This run uses the IHP SG13G2 PDK with a modified .lib file. The gates' delay, capacitance and power values were changed, so the results differ from those of the original IHP SG13G2. The other PDK files (.lef, .gds, wire RC) are unchanged.

### config.mk
export PLATFORM = ihp-sg13g2
export DESIGN_NAME = hw5_load_sequencer
export DESIGN_NICKNAME = d
export VERILOG_FILES = /design/src/rtl/hw5_seq_pkg.sv /design/src/rtl/hw5_rr_arbiter.sv /design/src/rtl/hw5_load_sequencer.sv
export SDC_FILE = /design/constraint.sdc
export NUM_CORES = 1
export LEC_CHECK = 0
export ABC_AREA = 1
export ABC_CLOCK_PERIOD_IN_PS = 1100
export BUFFER_PORTS_ARGS = -buffer_cell sg13g2_buf_2
export CORE_AREA = 22 22 85 88
export CTS_CLUSTER_DIAMETER = 150
export CTS_CLUSTER_SIZE = 7
export DETAILED_ROUTE_END_ITERATION = 16
export DIE_AREA = 0 0 107 110
export GPL_ROUTABILITY_DRIVEN = 0
export LIB_FILES = /design/modified/sg13g2_stdcell_typ_1p20V_25C.lib
export SYNTH_ARGS = -nofsm -noshare
export SYNTH_HDL_FRONTEND = slang
export SYNTH_SLANG_ARGS = --single-unit
### constraint.sdc
create_clock -name clk -period 1.1 [get_ports clk]
set_input_delay 0.055 -clock clk [delete_from_list [all_inputs] [get_ports clk]]
set_output_delay 0.055 -clock clk [all_outputs]
set_load 0.005 [all_outputs]
### src/rtl/hw5_seq_pkg.sv
// hw5_seq_pkg: shared state type and default parameters for hw5_load_sequencer
package hw5_seq_pkg;
  typedef enum logic [1:0] {IDLE, LOAD, HOLD, DONE} state_t;
  localparam int DEF_DATA_W = 4;
  localparam int DEF_HOLD_CYCLES = 8;
endpackage

### src/rtl/hw5_rr_arbiter.sv
// hw5_rr_arbiter: two-request arbiter; round-robin with HW5_SEQ_RR_EN defined, else fixed priority to requester 0
module hw5_rr_arbiter (
  input  logic clk,
  input  logic rst_n,
  input  logic req0,
  input  logic req1,
  input  logic grant_en,
  output logic sel
);
`ifdef HW5_SEQ_RR_EN
  logic last;
  // on a tie the requester not granted last wins
  always_comb sel = (req0 && req1) ? !last : req1;
  // remember the most recent grant; reset points at requester 1 so requester 0 wins the first tie
  always_ff @(posedge clk or negedge rst_n)
    if (!rst_n) last <= 1'b1;
    else if (grant_en) last <= sel;
`else
  logic unused_ok;
  // requester 0 always wins
  always_comb sel = !req0 && req1;
  assign unused_ok = &{1'b0, clk, rst_n, grant_en};
`endif
endmodule

### src/rtl/hw5_load_sequencer.sv
// hw5_load_sequencer: arbitrates two load requesters onto HW5 Load/Din with a fixed hold window (HW5_SEQ_RR_EN selects round-robin)
module hw5_load_sequencer
  import hw5_seq_pkg::*;
#(
  parameter int DATA_W      = DEF_DATA_W,
  parameter int HOLD_CYCLES = DEF_HOLD_CYCLES
) (
  input  logic              clk,
  input  logic              rst_n,
  input  logic              req0,
  input  logic [DATA_W-1:0] din0,
  input  logic              req1,
  input  logic [DATA_W-1:0] din1,
  output logic              gnt0,
  output logic              gnt1,
  output logic              load,
  output logic [DATA_W-1:0] dout,
  output logic              busy,
  output logic              done
);
  localparam int CW = $clog2(HOLD_CYCLES + 1);
  state_t state, state_nx;
  logic [CW-1:0] cnt, cnt_nx;
  logic arb, sel;
  assign arb = (state == IDLE || state == DONE) && (req0 || req1);
  hw5_rr_arbiter u_arb (
    .clk(clk),
    .rst_n(rst_n),
    .req0(req0),
    .req1(req1),
    .grant_en(arb),
    .sel(sel)
  );
  // next state and hold counter; counter saturates at zero
  always_comb begin
    state_nx = state;
    cnt_nx = cnt;
    if (state == LOAD) begin
      state_nx = HOLD;
      cnt_nx = CW'(HOLD_CYCLES - 1);
    end else if (state == HOLD) begin
      state_nx = (cnt == '0) ? DONE : HOLD;
      cnt_nx = (cnt == '0) ? cnt : cnt - 1'b1;
    end else begin
      state_nx = arb ? LOAD : IDLE;
    end
  end
  // state, counter and registered outputs derived from the next state
  always_ff @(posedge clk or negedge rst_n)
    if (!rst_n) begin
      state <= IDLE;
      cnt <= '0;
      load <= 1'b0;
      gnt0 <= 1'b0;
      gnt1 <= 1'b0;
      dout <= '0;
      busy <= 1'b0;
      done <= 1'b0;
    end else begin
      state <= state_nx;
      cnt <= cnt_nx;
      load <= state_nx == LOAD;
      gnt0 <= arb && !sel;
      gnt1 <= arb && sel;
      busy <= state_nx != IDLE;
      done <= state_nx == DONE;
      if (arb) dout <= sel ? din1 : din0;
    end
endmodule

### ihp-sg13g2_excerpts/config.mk
# From ihp-sg13g2/config.mk (excerpt)
# A value set with ?= is a default, which the design's own settings replace.
export DONT_USE_CELLS += \
sg13g2_lgcp_1 \
sg13g2_sighold \
sg13g2_slgcp_1 \
sg13g2_dfrbp_2
export IO_PLACER_V ?= Metal2
export IO_PLACER_H ?= Metal3
export CORE_MARGIN ?= 17.5
export PLACE_DENSITY ?= 0.65
export MIN_ROUTING_LAYER    ?= Metal2
export MAX_ROUTING_LAYER    ?= Metal5
### ihp-sg13g2_excerpts/tech.lef
# From ihp-sg13g2/lef/sg13g2_tech.lef (excerpt)
LAYER Metal2
  TYPE ROUTING ;
  DIRECTION VERTICAL ;
  PITCH 0.48 ;
  WIDTH 0.20 ;
END Metal2
LAYER Metal3
  TYPE ROUTING ;
  DIRECTION HORIZONTAL ;
  PITCH 0.42 ;
  WIDTH 0.20 ;
END Metal3
LAYER Metal4
  TYPE ROUTING ;
  DIRECTION VERTICAL ;
  PITCH 0.48 ;
  WIDTH 0.20 ;
END Metal4
LAYER Metal5
  TYPE ROUTING ;
  DIRECTION HORIZONTAL ;
  PITCH 0.42 ;
  WIDTH 0.20 ;
END Metal5
# From ihp-sg13g2/lef/sg13g2_stdcell.lef (excerpt)
SITE CoreSite
  CLASS CORE ;
  SIZE 0.48 BY 3.78 ;
END CoreSite
### ihp-sg13g2_excerpts/setRC.tcl
# From ihp-sg13g2/setRC.tcl (excerpt)
# kohm/um and pF/um, for estimates until the routed wires are extracted.
set_layer_rc -layer Metal2 -resistance 2.53519E-03 -capacitance 1.69121E-04
set_layer_rc -layer Metal3 -resistance 1.54329E-03 -capacitance 1.82832E-04
set_layer_rc -layer Metal4 -resistance 6.31424E-04 -capacitance 1.66454E-04
set_layer_rc -layer Metal5 -resistance 6.84051E-04 -capacitance 8.57431E-05
set_wire_rc -signal -resistance 2.07259E-03 -capacitance 1.73072E-04
set_wire_rc -clock -resistance 2.48603E-03 -capacitance 1.44812E-04
### ihp-sg13g2_excerpts/modified/cells.lib
/* modified .lib: these are not the original PDK's values */
/* An excerpt, not the whole library; the values are the modified ones that the flow read. Cells:
   for some kinds of gate, the type with the most instances after synthesis of the first run. It
   also covers part of the worst setup path after layout of the first run. Delay tables are given
   for some arcs of that path, cut to the rows and columns near its slews and loads. Where several
   tables fit an arc's edges, the slowest sets its delay; tables that set no delay on this path are
   left out. The other tables are samples, cut to their first index points. Other cells, attributes
   and tables are omitted. */
/* /design/modified/sg13g2_stdcell_typ_1p20V_25C.lib (modified) */
library (sg13g2_stdcell_typ_1p20V_25C) {
  delay_model : table_lookup;
  capacitive_load_unit (1,pf);
  leakage_power_unit : "1pW";
  time_unit : "1ns";
  voltage_unit : "1V";
  input_threshold_pct_fall : 50;
  input_threshold_pct_rise : 50;
  nom_voltage : 1.2;
  output_threshold_pct_fall : 50;
  output_threshold_pct_rise : 50;
  slew_lower_threshold_pct_fall : 20;
  slew_lower_threshold_pct_rise : 20;
  slew_upper_threshold_pct_fall : 80;
  slew_upper_threshold_pct_rise : 80;
  power_lut_template (POWER_7x7ds1) {
    variable_1 : input_transition_time;
    variable_2 : total_output_net_capacitance;
  }
  lu_table_template (TIMING_DELAY_7x7ds1) {
    variable_1 : input_net_transition;
    variable_2 : total_output_net_capacitance;
  }
  power_lut_template (passive_POWER_7x1ds1) {
    variable_1 : input_transition_time;
  }
  cell (sg13g2_a21oi_1) {
    area : 9.072;
    cell_leakage_power : 82.4234;
    pin (Y) {
      direction : "output";
      function : "!((A1*A2)+B1)";
      timing () {
        related_pin : "A1";
        timing_sense : negative_unate;
        timing_type : combinational;
        cell_rise (TIMING_DELAY_7x7ds1) {
          index_1 ("0.0186, 0.0966");
          index_2 ("0.001, 0.0234");
          values ( \
            "0.0351826, 0.134027", \
            "0.0544859, 0.158371" \
          );
        }
      }
    }
    pin (A1) {
      direction : "input";
      capacitance : 0.00274267;
    }
    pin (A2) {
      direction : "input";
      capacitance : 0.00277504;
    }
    pin (B1) {
      direction : "input";
      capacitance : 0.00261924;
    }
  }
  cell (sg13g2_and3_1) {
    area : 12.7008;
    cell_leakage_power : 114.396;
    pin (X) {
      direction : "output";
      function : "(A*B*C)";
      timing () {
        related_pin : "A";
        timing_sense : positive_unate;
        timing_type : combinational;
        cell_rise (TIMING_DELAY_7x7ds1) {
          index_1 ("0.0186, 0.0966, 0.174");
          index_2 ("0.001, 0.0234, 0.039");
          values ( \
            "0.0530412, 0.0976497, 0.123588", \
            "0.071803, 0.116713, 0.142821", \
            "0.0854609, 0.131276, 0.157397" \
          );
        }
      }
    }
    pin (A) {
      direction : "input";
      capacitance : 0.00268786;
    }
    pin (B) {
      direction : "input";
      capacitance : 0.00266527;
    }
    pin (C) {
      direction : "input";
      capacitance : 0.00267383;
    }
  }
  cell (sg13g2_buf_1) {
    area : 7.2576;
    pin (X) {
      direction : "output";
      function : "A";
      timing () {
        related_pin : "A";
        timing_sense : positive_unate;
        timing_type : combinational;
        cell_fall (TIMING_DELAY_7x7ds1) {
          index_1 ("0.0966, 0.174");
          index_2 ("0.0234, 0.039");
          values ( \
            "0.129344, 0.161147", \
            "0.148752, 0.180655" \
          );
        }
      }
    }
    pin (A) {
      direction : "input";
      capacitance : 0.00221812;
    }
  }
  cell (sg13g2_buf_4) {
    area : 14.5152;
    cell_leakage_power : 347.475;
    pin (X) {
      direction : "output";
      function : "A";
    }
    pin (A) {
      direction : "input";
      capacitance : 0.00362811;
    }
  }
  cell (sg13g2_dfrbpq_1) {
    area : 48.9888;
    cell_leakage_power : 633.04;
    pin (Q) {
      direction : "output";
      function : "IQ";
      timing () {
        related_pin : "CLK";
        timing_sense : non_unate;
        timing_type : rising_edge;
        cell_rise (TIMING_DELAY_7x7ds1) {
          index_1 ("0.0186, 0.0966");
          index_2 ("0.001, 0.0234");
          values ( \
            "0.0937872, 0.132934", \
            "0.11633, 0.155821" \
          );
        }
      }
    }
    pin (CLK) {
      direction : "input";
      capacitance : 0.00221574;
      internal_power () {
        rise_power (passive_POWER_7x1ds1) {
          index_1 ("0.0186, 0.0966, 0.174");
          values ( \
            "0.0101631, 0.00980766, 0.00983195" \
          );
        }
      }
    }
    pin (D) {
      direction : "input";
      capacitance : 0.0011357;
    }
    pin (RESET_B) {
      direction : "input";
      capacitance : 0.00406933;
    }
    ff (IQ,IQN) {
      clear : "RESET_B'";
      clocked_on : "CLK";
      next_state : "D";
    }
  }
  cell (sg13g2_inv_1) {
    area : 5.4432;
    cell_leakage_power : 58.593;
    pin (Y) {
      direction : "output";
      function : "!(A)";
    }
    pin (A) {
      direction : "input";
      capacitance : 0.00272408;
    }
  }
  cell (sg13g2_inv_2) {
    area : 7.2576;
    pin (Y) {
      direction : "output";
      function : "!(A)";
      timing () {
        related_pin : "A";
        timing_sense : negative_unate;
        timing_type : combinational;
        cell_fall (TIMING_DELAY_7x7ds1) {
          index_1 ("0.0186, 0.0966");
          index_2 ("0.001, 0.0468, 0.078");
          values ( \
            "0.0119389, 0.0494502, 0.0732476", \
            "0.0236105, 0.0809018, 0.106978" \
          );
        }
      }
    }
    pin (A) {
      direction : "input";
      capacitance : 0.00539114;
    }
  }
  cell (sg13g2_nand2_1) {
    area : 7.2576;
    cell_leakage_power : 82.8705;
    pin (Y) {
      direction : "output";
      function : "!(A*B)";
      timing () {
        related_pin : "A";
        timing_sense : negative_unate;
        timing_type : combinational;
        cell_rise (TIMING_DELAY_7x7ds1) {
          index_1 ("0.0186, 0.0966");
          index_2 ("0.001, 0.0234, 0.039");
          values ( \
            "0.0218093, 0.0833859, 0.124892", \
            "0.0419574, 0.124332, 0.167319" \
          );
        }
      }
      internal_power () {
        related_pin : "B";
        rise_power (POWER_7x7ds1) {
          index_1 ("0.0186, 0.0966");
          index_2 ("0.001, 0.0234, 0.039");
          values ( \
            "0.00174552, 0.00187754, 0.00185545", \
            "0.00160901, 0.00175573, 0.00176038" \
          );
        }
      }
    }
    pin (A) {
      direction : "input";
      capacitance : 0.00279935;
    }
    pin (B) {
      direction : "input";
      capacitance : 0.00288878;
    }
  }
  cell (sg13g2_nand2_2) {
    area : 10.8864;
    pin (Y) {
      direction : "output";
      function : "!(A*B)";
      timing () {
        related_pin : "A";
        timing_sense : negative_unate;
        timing_type : combinational;
        cell_rise (TIMING_DELAY_7x7ds1) {
          index_1 ("0.0186, 0.0966, 0.174");
          index_2 ("0.001, 0.0468");
          values ( \
            "0.019627, 0.0832254", \
            "0.037413, 0.124178", \
            "0.0460068, 0.156444" \
          );
        }
      }
    }
    pin (A) {
      direction : "input";
      capacitance : 0.00542387;
    }
    pin (B) {
      direction : "input";
      capacitance : 0.00554174;
    }
  }
  cell (sg13g2_nand3_1) {
    area : 9.072;
    pin (Y) {
      direction : "output";
      function : "!(A*B*C)";
      timing () {
        related_pin : "B";
        timing_sense : negative_unate;
        timing_type : combinational;
        cell_fall (TIMING_DELAY_7x7ds1) {
          index_1 ("0.0186, 0.0966, 0.174");
          index_2 ("0.001, 0.0234");
          values ( \
            "0.0511822, 0.181097", \
            "0.0761289, 0.214142", \
            "0.0925794, 0.244427" \
          );
        }
      }
    }
    pin (A) {
      direction : "input";
      capacitance : 0.00279338;
    }
    pin (B) {
      direction : "input";
      capacitance : 0.00291921;
    }
    pin (C) {
      direction : "input";
      capacitance : 0.00288979;
    }
  }
  cell (sg13g2_nor2_1) {
    area : 7.2576;
    cell_leakage_power : 77.9481;
    pin (Y) {
      direction : "output";
      function : "!(A+B)";
      timing () {
        related_pin : "A";
        timing_sense : negative_unate;
        timing_type : combinational;
        cell_rise (TIMING_DELAY_7x7ds1) {
          index_1 ("0.0186, 0.0966, 0.174");
          index_2 ("0.001, 0.0234, 0.039");
          values ( \
            "0.0432063, 0.178105, 0.270577", \
            "0.0675789, 0.210161, 0.302945", \
            "0.080822, 0.238132, 0.332099" \
          );
        }
      }
    }
    pin (A) {
      direction : "input";
      capacitance : 0.00240214;
    }
    pin (B) {
      direction : "input";
      capacitance : 0.00230606;
    }
  }
  cell (sg13g2_o21ai_1) {
    area : 9.072;
    cell_leakage_power : 151.968;
    pin (Y) {
      direction : "output";
      function : "!((A1+A2)*B1)";
      timing () {
        related_pin : "B1";
        timing_sense : negative_unate;
        timing_type : combinational;
        when : "(!A1 * A2)";
        cell_fall (TIMING_DELAY_7x7ds1) {
          index_1 ("0.0186, 0.0966");
          index_2 ("0.001, 0.0234, 0.039");
          values ( \
            "0.0177088, 0.0727442, 0.110017", \
            "0.0297648, 0.0956449, 0.133479" \
          );
        }
      }
      internal_power () {
        related_pin : "B1";
        rise_power (POWER_7x7ds1) {
          index_1 ("0.0186, 0.0966, 0.174");
          index_2 ("0.001, 0.0234, 0.039");
          values ( \
            "0.00141543, 0.00184466, 0.00183829", \
            "0.00128725, 0.0016474, 0.00167997", \
            "0.00141118, 0.0015265, 0.00164046" \
          );
        }
      }
    }
    pin (A1) {
      direction : "input";
      capacitance : 0.00316926;
    }
    pin (A2) {
      direction : "input";
      capacitance : 0.00314016;
    }
    pin (B1) {
      direction : "input";
      capacitance : 0.00301705;
    }
  }
}
(results with the modified .lib)
== The excerpt's cells in the synthesized netlist of the first run ==
{| class="wikitable"
|+ Cells by type
! cell !! count !! area (um^2)
|-
| o21ai_1 || 17 || 154.2
|-
| dfrbpq_1 || 15 || 734.8
|-
| inv_1 || 13 || 70.8
|-
| nand2_1 || 12 || 87.1
|-
| nor2_1 || 5 || 36.3
|-
| nand2_2 || 3 || 32.7
|-
| buf_4 || 1 || 14.5
|-
| and3_1 || 1 || 12.7
|-
| a21oi_1 || 1 || 9.1
|-
| nand3_1 || 1 || 9.1
|-
| inv_2 || 1 || 7.3
|-
| other types (2) || 7 || 65.3
|-
| all cells || 77 || 1233.8
|}

== Worst setup path after layout of the first run, arc by arc ==
With extracted wires. A load is pins plus wire; the timer also models wire resistance, so a delay can differ from the table's value at that load.

* Path type: register to register
* Launch clock arrival: 0.1533 ns

{| class="wikitable"
|+ Arc by arc
! cell !! arc !! edges !! wire delay to the input (ns) !! input slew (ns) !! output load (pF) !! arc delay (ns) !! arrival at the output (ns)
|-
| dfrbpq_1 || CLK -> Q || rise -> rise || 0.0000 || 0.0370 || 0.0174 || 0.1278 || 0.2810
|-
| inv_2 || A -> Y || rise -> fall || 0.0001 || 0.0471 || 0.0070 || 0.0220 || 0.3032
|-
| nand2_2 || A -> Y || fall -> rise || 0.0000 || 0.0146 || 0.0194 || 0.0437 || 0.3469
|-
| nand3_1 || B -> Y || rise -> fall || 0.0001 || 0.0490 || 0.0144 || 0.1404 || 0.4874
|-
| buf_1 || A -> X || fall -> fall || 0.0001 || 0.1329 || 0.0310 || 0.1538 || 0.6414
|-
| nand2_1 || A -> Y || fall -> rise || 0.0001 || 0.0931 || 0.0053 || 0.0567 || 0.6982
|-
| o21ai_1 || B1 -> Y || rise -> fall || 0.0000 || 0.0433 || 0.0027 || 0.0260 || 0.7242
|}

* Arrival time: 0.7242 ns
* Required time: 1.1861 ns
* Setup slack: 0.4619 ns

(results with the modified .lib)
==> impl_metrics.ini, run 1 <==
[cts]
clk_pin_slew_ns = 0.04
tritoncts = built
cts_resized = 0
cts_made_buffers = 5
clock_latency_ns = 0.16
hold_buffers = 0
clockBufferDepth = 2
htreeDepth = 2
cts_setup_buffers = 0
cts_root_buf = buf_2
clock_sink_count = 15

[global_route]
overflow = 0
grt_pass1_wl_um = 3610
grt_pass1_vias = 603
gr-usage-all-layers_pct = 2.92
grt_antenna_before_repair = 0
grt_start_max_net_pins = 9

[floorplan]
die-width_um = 107
die_area_um2 = 11800
rows = 17
start_util_pct = 30.5
nWellTaps = 0
die_h_um = 110
pin_count = 21
core_um2 = 4040

[power_and_ir_drop]
p_per_area_nw_per_um2 = 1220
vdd_drop_max_mv = 12.2
switching_power_uw = 489
totalPowerFinal_uw = 1800
combinationalPowerShare_pct = 29.2
internal_power_uw = 1310
clkPwrFrac_pct = 12.0
switching_share_pct = 27.1
pwr-share-seq_pct = 58.8
leakagePower_uw = 0.136

[drt]
via_count = 543
drt-vias-per-instance = 5.17
routed_wl_um = 2220
wl_per_cell_um = 21.1
drtIter0Drc = 28
ant_nets = 0
drc = 0
drt_first_pass_iters = 4

[timing]
post-route-period-util_pct = 58.0
final_max_slew_viol_count = 0
tightest_slew_ns = 0.184
relSlewSlack_pct = 92.7
finalHoldViolCount = 0
fmax_ghz = 1.57
drv_fanout = 0
whs_ns = 0.0281
rsz0062_at_grt = no
finalSetupTns_ns = 0
fin_crit_ns = 0.638
clock_skew_ns = 0.00370
setup_viol = 0

[placed_design]
dp_hpwl_um = 1800
io_buffers = 20
placed_cell_area_um2 = 1420

[synthesis]
ys_seq_area_share_pct = 59.6
syn_nets = 89
synth_common_cells = 17 x o21ai_1, 15 x dfrbpq_1, 13 x inv_1
synth_top_area_share_pct = 59.6
ys_warn_count = 1
yosysUniqueCellTypes = 13
ys_ff_latch = 15
syn_inst = 77
synth_area_leaders = dfrbpq_1 60%, o21ai_1 13%, nand2_1 7.1%
synth.avg_cell_area_um2 = 16.0
ys.flop_type = dfrbpq_1
yosys.area.top_type = dfrbpq_1
yosysMostFrequentCell = o21ai_1
synth_area_um2 = 1230

[setup_path]
cp_slowest_cell = buf_1
worstSetupPathType = register to register
cp.required_ns = 1.19
crit_path_max_fanout = 8
slowest_delay_ns = 0.15
rrSetupSlack_ns = 0.46
start_kind = register
worstSetupEndpointType = register
crit_chain = inv_2, nand2_2, nand3_1, buf_1, nand2_1, o21ai_1
critPathArrivalTime_ns = 0.72

[finish]
antennaDiodeCount = 0
nets = 118
drive_gt1_share_pct = 28.6
areaGrowthSynthToFinish_pct = 19.6
utilization_pct = 36.5
fillers = 274
final_area_um2 = 1480

[run]
cap_violations = 0

[run_status]
status = complete, no violations

[hold_path]
hold_class = primary input to register
[worst paths after layout]
| check | from | end | cells after the start |
|---|---|---|---|
| worst max-delay path | state[0]$_DFF_PN0_ | dout[2]$_DFFE_PN0P_ | 6 |
| worst min-delay path | req0 | gnt0$_DFF_PN0_ | 3 |
| worst max register to register | state[0]$_DFF_PN0_ | dout[2]$_DFFE_PN0P_ | 6 |
| worst min register to register | cnt[3]$_DFFE_PN0P_ | cnt[3]$_DFFE_PN0P_ | 2 |
| max in group asynchronous | rst_n | busy$_DFF_PN0_ | 2 |
| min in group asynchronous | rst_n | cnt[2]$_DFFE_PN0P_ | 1 |
[sequential cells by signal (all words and copies together) (netlist names)]
signal,cells
gnt1,1
state,2
dout,4
done,1
busy,1
gnt0,1
cnt,4
load,1
[through the flow]
stage,instances,setup WS [ns]
after floorplan,77,0.624
after global placement,99,0.510
after detailed placement,99,0.469
after CTS,105,0.466
after global routing,105,0.404
final,105,0.462
[power groups by stage]
stage               sequential [uW]  combinational (uW)  clock, uW
global placement               1070                 513          0
finish                         1060                 527        216
CTS                            1060                 539        220
global route                   1080                 618        245
detailed placement             1070                 533          0
floorplan                      1060                 328          0
[logic make-up after synthesis]
family | share of synthesized area, %
buf+inv | 7.50
simple gates | 19.7
compound gates | 13.2
flops | 59.6
[cell type report]
type / count / area [um^2] / area share (%)
inverter: 14 / 78.0 / 5.29
clock buffer: 6 / 52.6 / 3.57
sequential: 15 / 735 / 49.8
timing repair buffer: 23 / 203 / 13.8
multi-input combinational: 47 / 406 / 27.6
[per-layer routing]
layer   track usage (%)  wire length, um  up-vias  part of all wire (%)
Metal1                -                -      310                     -
Metal5                0                0        -                     0
Metal3             4.94             1050        6                    47
Metal2             6.94             1140      227                    51
Metal4                0               31        0                   1.4
[worst max-delay path: cells and delay by family, from the launching register on]
family	cells	cell delay (ns)
compound gates	1	0.03
simple gates	3	0.24
buf+inv	2	0.17
flops	1	0.13
[placed cells by master (no fill, tap or decap), drive strengths merged]
cell type	synthesis	routed
nand2	15	15
nand3	1	1
o21ai	17	17
dfrbpq	15	15
nand2b	6	6
a21oi	1	1
and3	1	1
buf	1	29
inv	14	14
nor2	6	6
No activity file was read; power rests on OpenSTA's default activity.
==> inputs of run 2 (changes only) <==
- ABC_AREA: 1 -> 0
- ABC_CLOCK_PERIOD_IN_PS: 1100 -> 800
- clock period: 1.1 -> 0.8 ns (I/O delays scaled with it)
(results with the modified .lib)
==> run 2 against run 1 <==
  * Combinational power rose by 34%
  * Worst setup slack got worse by 0.38 ns
  * Synthesized cell count fell by 7.8%
  * Area after synthesis fell by 0.44%
  * Cell area rose by 3.3%
  * First-iteration DRC count rose by 32%
  * Global-route usage rose by 0.15 points
  * Power rose by 36%
  * Critical path type unchanged
  * Highest routed layer unchanged
==> impl_metrics.ini, run 2 <==
[finish]
areaGrowthSynthToFinish_pct = 24.1
biggestRegsByFlops = cnt (4), dout (4), state (2)
fillers = 270
multi_input_area_um2 = 464
final_common_cell = buf_2
drive_gt1_share_pct = 26.2
utilization_pct = 37.7
seq_area_um2 = 735
final_cells = 103
final_cell_mix = 25 x buf_2, 15 x dfrbpq_1, 11 x nand2_1
antennaDiodeCount = 0
nets = 116

[synthesis]
synth_area_um2 = 1230
synth_common_cells = 15 x dfrbpq_1, 11 x nand2_1, 10 x nand3_1
ys_warn_count = 1
synth_top_area_share_pct = 59.8
ys.flop_type = dfrbpq_1
yosysUniqueCellTypes = 19
syn_nets = 83
ys_seq_area_share_pct = 59.8
synth_area_leaders = dfrbpq_1 60%, nand3_1 7.4%, nand2_1 6.5%
syn_inst = 71
ys_ff_latch = 15
synth.avg_cell_area_um2 = 17.3
yosys.area.top_type = dfrbpq_1
yosysMostFrequentCell = dfrbpq_1

[global_route]
overflow = 0
grt_antenna_before_repair = 0
gr-usage-all-layers_pct = 3.07
grt_pass1_vias = 597
grt_pass1_wl_um = 3720
grt_start_max_net_pins = 9

[timing]
finalHoldViolCount = 0
fin_crit_ns = 0.713
tightest_slew_ns = 0.242
relSlewSlack_pct = 90.4
post-route-period-util_pct = 89.2
fmax_ghz = 1.40
drv_fanout = 0
finalSetupTns_ns = 0
clock_skew_ns = 0.00720
setup_viol = 0
rsz0062_at_grt = no
final_max_slew_viol_count = 0
timing.final.ws_setup_ns = 0.0867

[floorplan]
pin_count = 21
nWellTaps = 0
die-width_um = 107
die_h_um = 110
core_um2 = 4040
rows = 17
die_area_um2 = 11800
start_util_pct = 30.4

[power_and_ir_drop]
vdd_drop_max_mv = 8.52
leakagePower_uw = 0.134
p_per_area_nw_per_um2 = 1610
totalPowerFinal_uw = 2450

[placed_design]
dp_cells = 95
io_buffers = 20
place_worst_setup_slack_ns = 0.0957
dp_hpwl_um = 1830

[cts]
tritoncts = built
htreeDepth = 2
cts_made_buffers = 5
clock_latency_ns = 0.16
cts_resized = 0
cts_setup_buffers = 0
clock_sink_count = 15
clockBufferDepth = 2
cts_root_buf = buf_2
clk_pin_slew_ns = 0.04

[drt]
routed_wl_um = 2330
drt-vias-per-instance = 5.64
ant_nets = 0
drtIter0Drc = 37
wl_per_cell_um = 22.6
drc = 0
drt_first_pass_iters = 4
via_count = 581

[setup_path]
critPathBufInv = 1
worstSetupEndpointType = register
crit_path_max_fanout = 8
start_kind = register
crit_chain = xnor2_1, buf_1, nand3_1, nand4_1
cp.required_ns = 0.89
slowest_delay_ns = 0.19
critPathArrivalTime_ns = 0.80
worstSetupPathType = register to register
cp_slowest_cell = xnor2_1
path_delay_family = XOR/XNOR gates

[run_status]
status = complete, no violations

[run]
cap_violations = 0

[hold_path]
hold_class = primary input to register
-- run 2: cell families after synthesis --
group	after synthesis	share of synthesized area [%]
simple gates	45	32.8
flops	15	59.8
compound gates	5	3.84
buf+inv	5	2.36
xor+xnor	1	1.18
-- run 2: path summary, 6_finish.rpt --
kind / startpoint / endpoint / slack (ns) / depth (start not counted)
hold / removal: req0 / gnt0$_DFF_PN0_ / 0.06 / 3
setup / recovery: state[1]$_DFF_PN0_ / dout[2]$_DFFE_PN0P_ / 0.09 / 4
max in group asynchronous: rst_n / load$_DFF_PN0_ / 0.27 / 3
min in group asynchronous: rst_n / cnt[0]$_DFFE_PN0P_ / 0.34 / 2
hold reg to reg: cnt[3]$_DFFE_PN0P_ / cnt[3]$_DFFE_PN0P_ / 0.18 / 1
setup reg to reg: state[1]$_DFF_PN0_ / dout[2]$_DFFE_PN0P_ / 0.09 / 4
-- run 2: cell type report --
| type | instances | share of cell area [%] |
|---|---|---|
| flip-flops and latches | 15 | 48.2 |
| multi-input cells | 51 | 30.5 |
| repair buffers | 26 | 16.0 |
| clock buffers | 6 | 3.45 |
| inverters | 5 | 1.90 |
-- run 2: power breakdown --
part | total, uW | switching (uW) | internal [uW]
clock | 308 | 153 | 155
sequential | 1430 | 135 | 1300
combinational | 708 | 366 | 341
total | 2450 | 654 | 1800
-- run 2: worst reg2reg max path, stage delays in order (launching register included) --
cell	delay [ns]
dfrbpq_1	0.16
xnor2_1	0.19
buf_1	0.15
nand3_1	0.10
nand4_1	0.05
-- run 2: what timing repair did --
action / 4_1_cts / 5_1_grt
hold buffers: 0 / 2
setup endpoints to repair: 0 / 0
endpoints found under the hold margin: 0 / 3
-- run 2: routing by layer --
layer / GRT usage (%) / vias up / wire length [um]
Metal1: - / 320 / -
Metal3: 4.81 / 2 / 1000
Metal4: 0 / 0 / 28
Metal5: 0 / - / 0
Metal2: 7.80 / 259 / 1300
-- run 2: through the flow --
| step | hold slack (ns) | area, um^2 |
|---|---|---|
| floorplan | 0.0897 | 1230 |
| global placement | 0.171 | 1440 |
| detailed placement | 0.171 | 1440 |
| CTS | 0.00717 | 1490 |
| global route | 0.0507 | 1520 |
| finish | 0.0622 | 1520 |
==> inputs of run 3 (changes only) <==
- CELL_PAD_IN_SITES_DETAIL_PLACEMENT: unset -> 1
- CELL_PAD_IN_SITES_GLOBAL_PLACEMENT: unset -> 1
- PLACE_DENSITY_LB_ADDON: unset -> 0.1
(results with the modified .lib)
==> run 3 against run 2 <==
  * First-iteration DRC count decreased by 22%
  * Utilization up 0.27 points
  * Combinational power up 25%
  * Power grew 7.0%
  * Global-route usage is 0.34 points higher
  * Register-to-register slack gained 0.07 ns
  * Largest power group unchanged
  * Largest cell class unchanged
==> impl_metrics.ini, run 3 (synthesized netlist as in run 2, its figures left out) <==
[global_route]
gr-usage-all-layers_pct = 3.41
grt_pass1_vias = 628
grt_pass1_wl_um = 3950
grt_start_max_net_pins = 9
grt_antenna_before_repair = 0
overflow = 0

[power_and_ir_drop]
switching_power_uw = 700
switching_share_pct = 26.7
leakagePower_uw = 0.126
internal_power_uw = 1920
vdd_drop_max_mv = 10.6
p_per_area_nw_per_um2 = 1710
combinationalPowerShare_pct = 33.8
clkPwrFrac_pct = 11.5
pwr-share-seq_pct = 54.7

[setup_path]
worstSetupPathType = primary input to register
cp.required_ns = 0.89
crit_path_max_fanout = 6
rr_worst_depth = 5
slowest_delay_ns = 0.32
cp_slowest_cell = dlygate4sd3_1
rr_startpoint = state[1]$_DFF_PN0_
worstSetupEndpointType = register
reg2reg_to = dout[1]$_DFFE_PN0P_
start_kind = primary input
crit_chain = dlygate4sd3_1, buf_2, nor2_1, nand2_1, nand4_1
critPathArrivalTime_ns = 0.83
rrSetupSlack_ns = 0.16

[finish]
areaGrowthSynthToFinish_pct = 25.0
biggestRegsByFlops = cnt (4), dout (4), state (2)
final_cell_mix = 27 x buf_2, 15 x dfrbpq_1, 11 x nand2_1
antennaDiodeCount = 0
final_common_cell = buf_2
drive_gt1_share_pct = 29.1
nets = 116

[cts]
clock_latency_ns = 0.16
cts_root_buf = buf_2
clockBufferDepth = 2
htreeDepth = 2
clock_sink_count = 15
tritoncts = built
cts_made_buffers = 5
clk_pin_slew_ns = 0.04

[timing]
fmax_ghz = 1.35
rsz0062_at_grt = no
clock_skew_ns = 0.00775
drv_fanout = 0
whs_ns = 0.0589
fin_crit_ns = 0.741
finalSetupTns_ns = 0
final_max_slew_viol_count = 0
relSlewSlack_pct = 89.1
setup_viol = 0
tightest_slew_ns = 0.272
finalHoldViolCount = 0
post-route-period-util_pct = 92.7

[placed_design]
dp_hpwl_um = 2030
io_buffers = 20

[run_status]
status = complete, no violations

[drt]
routed_wl_um = 2560
ant_nets = 0
wl_per_cell_um = 24.9
via_count = 559
drc = 0
drt-vias-per-instance = 5.43
drtIter0Drc = 29
drt_first_pass_iters = 4

[run]
cap_violations = 0

[floorplan]
nWellTaps = 0
die_h_um = 110
rows = 17
core_um2 = 4040
start_util_pct = 30.4
die-width_um = 107
pin_count = 21
die_area_um2 = 11800

[hold_path]
hold_class = primary input to asynchronous set/reset pin
## run 3: cell types whose count changed in the layout (fill, tap and decap cells not counted), sizes merged
cell,delta
buf,+1
dlygate4sd3,-1
## run 3: worst max-delay path by stage
stage                             startpoint             endpoint  depth (start not counted)  slack (ns)
after floorplan           state[1]$_DFF_PN0_  dout[0]$_DFFE_PN0P_                          3        0.15
after global placement    state[1]$_DFF_PN0_  dout[3]$_DFFE_PN0P_                          4        0.11
after detailed placement  state[1]$_DFF_PN0_  dout[2]$_DFFE_PN0P_                          4        0.07
after CTS                               req1  dout[1]$_DFFE_PN0P_                          5        0.04
after global routing                    req1  dout[1]$_DFFE_PN0P_                          5       0.009
final                                   req1  dout[1]$_DFFE_PN0P_                          5        0.06
## run 3: worst max-delay path, delay by kind of cell
kind	cells	cell delay (ns)
buffers and inverters	2	0.40
AND/OR/NAND/NOR	3	0.38
## run 3: per-stage QoR
step | total power [uW] | area [um^2] | instances | util (%) | setup WS [ns]
2_1_floorplan | 1820 | 1230 | 71 | - | 0.147
3_3_place_gp | 2270 | 1450 | 94 | 35.9 | 0.107
3_5_place_dp | 2290 | 1450 | 94 | 35.9 | 0.0700
4_1_cts | 2610 | 1520 | 101 | 37.6 | 0.0446
5_1_grt | 2820 | 1530 | 103 | 38.0 | 0.00860
6_report | 2620 | 1530 | 103 | 38.0 | 0.0588
## run 3: final cells by class
class                      instances  area, um^2
clock buffer                       6        52.6
fill                             304        2510
inverter                           5        29.0
multi-input combinational         51         464
sequential                        15         735
timing repair buffer              26         254
## run 3: power by group through the flow
stage / Clock, uW / Sequential [uW] / Combinational, uW
2_1_floorplan: 0 / 1420 / 400
3_3_place_gp: 0 / 1450 / 828
3_5_place_dp: 0 / 1440 / 845
4_1_cts: 319 / 1440 / 850
5_1_grt: 355 / 1460 / 1000
6_report: 302 / 1430 / 885
## run 3: what timing repair did
item / in CTS / in global routing
hold endpoints to repair: 1 / 0
hold buffers: 1 / 0
setup endpoints to repair: 0 / 6
setup buffers: 0 / 2
gates resized for setup: 0 / 0
## run 3: routing by layer
metal	vias up	routed length [um]	track usage, %
Metal3	2	1150	5.80
Metal5	-	0	0
Metal4	0	7	0
Metal2	236	1410	8.09
Metal1	321	-	-
